<file path="config.mk">
export PLATFORM = ihp-sg13g2
export DESIGN_NAME = vga_sync_gen
export DESIGN_NICKNAME = d
export VERILOG_FILES = /design/src/rtl/vga_sync_gen.sv
export SDC_FILE = /design/constraint.sdc
export NUM_CORES = 1
export LEC_CHECK = 0
export ABC_AREA = 1
export BUFFER_PORTS_ARGS = -buffer_cell sg13g2_buf_2
export CAP_MARGIN = 20
export CORE_ASPECT_RATIO = 0.9
export CORE_UTILIZATION = 30
export DETAILED_ROUTE_END_ITERATION = 12
export GPL_TIMING_DRIVEN = 0
export SYNTH_ARGS = -nofsm -noshare
export SYNTH_HDL_FRONTEND = slang
export SYNTH_SLANG_ARGS = --single-unit
</file>
<file path="constraint.sdc">
create_clock -name clk -period 1.35 [get_ports clk]
set_clock_uncertainty 0.2 [all_clocks]
set_input_delay 0.27 -clock clk [delete_from_list [all_inputs] [get_ports clk]]
set_output_delay 0.27 -clock clk [all_outputs]
set_load 0.005 [all_outputs]
</file>
<file path="src/rtl/vga_sync_gen.sv">
// VGA timing generator: divides the system clock into a pixel enable and
// produces registered sync/active plus raw pixel coordinates and start strobes.
module vga_sync_gen #(
    parameter int CLK_DIV  = 2,
    parameter int H_ACTIVE = 640,
    parameter int H_FP     = 16,
    parameter int H_SYNC   = 96,
    parameter int H_BP     = 48,
    parameter int V_ACTIVE = 480,
    parameter int V_FP     = 10,
    parameter int V_SYNC   = 2,
    parameter int V_BP     = 33,
    parameter bit HS_POL   = 1'b0,
    parameter bit VS_POL   = 1'b0
) (
    input  logic       clk,
    input  logic       rst_n,
    output logic       pix_en,
    output logic       hsync,
    output logic       vsync,
    output logic       active,
    output logic [9:0] x,
    output logic [9:0] y,
    output logic       line_start,
    output logic       frame_start
);
    localparam int H_TOTAL = H_ACTIVE + H_FP + H_SYNC + H_BP;
    localparam int V_TOTAL = V_ACTIVE + V_FP + V_SYNC + V_BP;

    generate
        if (H_TOTAL > 1024 || V_TOTAL > 1024 || CLK_DIV < 1 || CLK_DIV > 16) begin : g_bad_params
            $error("vga_sync_gen: illegal timing parameters");
        end
    endgenerate

    localparam logic [3:0]  DIV_LAST = 4'(CLK_DIV - 1);
    localparam logic [9:0]  H_LAST   = 10'(H_TOTAL - 1);
    localparam logic [9:0]  V_LAST   = 10'(V_TOTAL - 1);
    localparam logic [10:0] HA       = 11'(H_ACTIVE);
    localparam logic [10:0] HS_BEG   = 11'(H_ACTIVE + H_FP);
    localparam logic [10:0] HS_END   = 11'(H_ACTIVE + H_FP + H_SYNC);
    localparam logic [10:0] VA       = 11'(V_ACTIVE);
    localparam logic [10:0] VS_BEG   = 11'(V_ACTIVE + V_FP);
    localparam logic [10:0] VS_END   = 11'(V_ACTIVE + V_FP + V_SYNC);

    logic [3:0]  div_cnt;
    logic        run;
    logic [9:0]  h_cnt, v_cnt;
    logic [9:0]  h_nxt, v_nxt;
    logic [10:0] h_ext, v_ext;

    always_comb begin
        h_nxt = h_cnt + 10'd1;
        v_nxt = v_cnt;
        if (h_cnt == H_LAST) begin
            h_nxt = '0;
            v_nxt = (v_cnt == V_LAST) ? '0 : v_cnt + 10'd1;
        end
    end

    assign h_ext = {1'b0, h_nxt};
    assign v_ext = {1'b0, v_nxt};

    // Sync/active follow the next-state counters so they line up with x/y.
    always_ff @(posedge clk) begin
        if (!rst_n) begin
            div_cnt <= '0;
            run     <= 1'b0;
            h_cnt   <= '0;
            v_cnt   <= '0;
            hsync   <= ~HS_POL;
            vsync   <= ~VS_POL;
            active  <= 1'b1;
        end else begin
            run     <= 1'b1;
            div_cnt <= (div_cnt == DIV_LAST) ? 4'd0 : div_cnt + 4'd1;
            if (pix_en) begin
                h_cnt  <= h_nxt;
                v_cnt  <= v_nxt;
                active <= (h_ext < HA) && (v_ext < VA);
                hsync  <= (h_ext >= HS_BEG && h_ext < HS_END) ? HS_POL : ~HS_POL;
                vsync  <= (v_ext >= VS_BEG && v_ext < VS_END) ? VS_POL : ~VS_POL;
            end
        end
    end

    assign pix_en      = run && (div_cnt == DIV_LAST);
    assign line_start  = pix_en && (h_cnt == 10'd0);
    assign frame_start = line_start && (v_cnt == 10'd0);
    assign x           = h_cnt;
    assign y           = v_cnt;
endmodule

</file>
==> results.sh <==
export IMPL_synth_most_common_cell="dfrbpq_1"
export IMPL_min_path_cells=3
export IMPL_cp_slowest_cell="dfrbpq_2"
export IMPL_power_density_mw_per_mm2=445
export IMPL_nWellTaps=0
export IMPL_hpwlAfterDp_mm=4.52
export IMPL_antenna_found_initial=0
export IMPL_drtIter0Drc=121
export IMPL_worstHoldEndpoint="x[5]"
export IMPL_critPathBufInv=16
export IMPL_clk_latency_ns=0.20
export IMPL_start_kind="flop"
export IMPL_max_cap_violations=0
export IMPL_ys_top_cells_by_area="dfrbpq_1, nand2_1, a21oi_1"
export IMPL_cts_inserted_buffers=5
export IMPL_grt_pass1_wl_mm=10.6
export IMPL_grt_pass1_vias=1674
export IMPL_r2r_slack_ns=-0.49
export IMPL_syn_area_per_cell_sq_um=14.3
export IMPL_synth_ff_type="dfrbpq_1"
export IMPL_status="finished, violations left"
export IMPL_min_period_ns=1.84
export IMPL_min_from="rst_n"
export IMPL_dr_wl_metal3_mm=2.88
export IMPL_synth_top_cell_by_area="dfrbpq_1"
export IMPL_portBuffers=27
export IMPL_pin_count=28
export IMPL_cts_reportedPaths_clkPinSlew_ns=0.05
export IMPL_hold_viol=0
export IMPL_gp_congestion=0.457
export IMPL_overflow=0
export IMPL_numClockSinks=28
export IMPL_wl_metal2_mm=3.59
export IMPL_ys_ff_latch=28
export IMPL_slowest_delay_ns=0.21
export IMPL_antenna_cells=0
export IMPL_timing_reg2reg_worst_path_depth=20
export IMPL_grt_use_total_pct=5.44
export IMPL_fillers=531
export IMPL_p_leak_nw=312
export IMPL_crit_path_max_fanout=3
export IMPL_grt_max_degree=9
export IMPL_cts_root_buf="buf_4"
export IMPL_synth_top_area_share_pct=48.7
export IMPL_synthTopCellsByCount="dfrbpq_1, inv_1, nand2_1, a21oi_1, nor2_1"
export IMPL_drc=0
export IMPL_yosysSeqAreaShare_pct=48.7
export IMPL_clockBufferDepth=2
export IMPL_hold_path_class="primary input to flop"
export IMPL_wl_metal4_um=496
export IMPL_relSlewSlack_pct=91.8
export IMPL_core_area_sq_mm=0.00885
export IMPL_period_share_pct=136
export IMPL_violations="negative setup slack"
export IMPL_initial_core_util_pct=31.8
export IMPL_num_rows=23
export IMPL_synth_area_sq_mm=0.00282
export IMPL_setup_viol=25
export IMPL_crit_family="buffers and inverters"
export IMPL_viasPerCell=5.31
export IMPL_r2r_start="div_cnt[1]"
export IMPL_tns_ns=-5.56
export IMPL_routed_wl_mm=6.97
export IMPL_arrival_ns=1.72
export IMPL_crit_type="flop to flop"
export IMPL_ys_warn_count=1
export IMPL_max_freq_ghz=0.543
export IMPL_die_x_um=137
export IMPL_rsz0062_at_grt="yes"
export IMPL_fin_ws_ns=-0.492
export IMPL_dr_pass1_iters=4
export IMPL_r2r_end="div_cnt[3]"
export IMPL_drv_fanout=0
export IMPL_drtAntennaViolNets=0
export IMPL_final_layout_size_suffix_gt1_share_pct=30.3
export IMPL_critPathMostFrequentCell="buf_1"
export IMPL_slew_viol_final=0
export IMPL_synth_cells=197
export IMPL_vdd_drop_max_mv=4.58
export IMPL_cts_max_level=2
export IMPL_wl_per_cell_um=21.6
export IMPL_ys_types=25
export IMPL_dp_slack_ns=-0.623
export IMPL_worstSetupEndpointType="flop"
export IMPL_cts_tree="built"
export IMPL_vias=1715
export IMPL_critical_path_required_ns=1.23
export IMPL_finalNetCount=324
export IMPL_fp_dieH_um=127
export IMPL_path_cells="buf_1 -> buf_1 -> buf_1 -> buf_1 -> buf_1 -> buf_1 -> buf_1 -> buf_1 -> buf_1 -> buf_1 -> buf_1 -> buf_1 -> buf_1 -> buf_1 -> nand2_2 -> inv_2 -> nand2_2 -> inv_2 -> nand2b_1 -> a21oi_2"
export IMPL_syn_to_final_growth_pct=50.9
export IMPL_dieArea_sq_mm=0.0174
export IMPL_worst_pin_slew_ns=0.207
cells by family after synthesis:
group,after synthesis,share of synthesized area (%)
and+or+nand+nor,95,29.7
DFF,28,48.7
other,1,0.258
AOI/OAI and AO/OA,35,11.6
buffers and inverters,32,6.63
xor gates and xnor gates,6,3.09
worst register-to-register path: stages (launching register included):
cell and delay [ns]:
dfrbpq_2 0.21, buf_1 0.08, buf_1 0.07, buf_1 0.08
buf_1 0.07, buf_1 0.07, buf_1 0.06, buf_1 0.07
buf_1 0.07, buf_1 0.06, buf_1 0.07, buf_1 0.06
buf_1 0.06, buf_1 0.06, buf_1 0.07, nand2_2 0.06
inv_2 0.05, nand2_2 0.06, inv_2 0.04, nand2b_1 0.07
a21oi_2 0.08
placed cells by master (no fill, tap or decap), drive strengths merged:
cell type,netlist,layout
nand3b,3,3
nand2b,6,6
nand2,27,27
buf,4,102
dfrbpq,28,28
tiehi,1,28
nand3,14,14
o21ai,15,15
nor3,13,13
nor4,3,3
or2,1,1
a21oi,18,18
inv,28,28
xnor2,6,6
nor2b,3,3
and3,2,2
a221oi,1,1
a21o,1,1
nand4,2,2
dlygate4sd3,0,1
nor2,21,21
worst max-delay path by stage:
stage / start / end / slack (ns) / cells after the start
2_1_floorplan: x[9] / active / -0.11 / 11
3_3_place_gp: div_cnt[0] / frame_start / -0.30 / 8
3_5_place_dp: div_cnt[0] / pix_en / -0.62 / 10
4_1_cts: div_cnt[0] / frame_start / -0.49 / 10
5_1_grt: div_cnt[1] / div_cnt[3] / -0.57 / 20
6_report: div_cnt[1] / div_cnt[3] / -0.49 / 20
state kept, by name (all words and copies together) (netlist names):
name / flops
hsync: 1
y: 10
active: 1
vsync: 1
run: 1
div_cnt: 4
x: 10
layout make-up:
type / instances / area (sq um) / share of cell area, %
clock buffers: 8 / 94.3 / 2.22
plain buffers: 4 / 122 / 2.86
inverters: 28 / 178 / 4.18
flip-flops and latches: 28 / 1390 / 32.8
tie cells: 28 / 203 / 4.78
multi-input cells: 136 / 1390 / 32.7
repair buffers: 91 / 873 / 20.5
per-layer routing:
metal | share of wire, % | GRT usage (%) | vias up
Metal5 | 0 | 0 | -
Metal1 | - | - | 892
Metal4 | 7.1 | 0.441 | 0
Metal2 | 52 | 14.2 | 759
Metal3 | 41 | 8.06 | 64
through the flow:
step | instance area [sq um] | instances | power (mW) | hold slack [ns] | utilization (%)
CTS | 3930 | 312 | 1.83 | 0.0681 | 44.4
global placement | 3320 | 251 | 1.39 | 0.0786 | 37.5
detailed placement | 3360 | 257 | 1.40 | 0.0873 | 38.0
global route | 4250 | 323 | 1.98 | 0.104 | 48.1
floorplan | 3080 | 224 | 1.32 | 0.0582 | -
finish | 4250 | 323 | 1.89 | 0.0865 | 48.1
power by group:
group / switching [mW] / internal (mW) / total (mW)
combinational: 0.163 / 0.181 / 0.344
clock: 0.191 / 0.162 / 0.353
sequential: 0.0255 / 1.17 / 1.20
total: 0.379 / 1.51 / 1.89
what timing repair did:
action	4_1_cts	5_1_grt
hold buffers	1	0
endpoints found under the setup margin	22	30
setup buffers	53	63
pin swaps	12	14
hold endpoints to repair	1	0
gates resized for setup	22	42
Power figures use the tool's default switching activity.
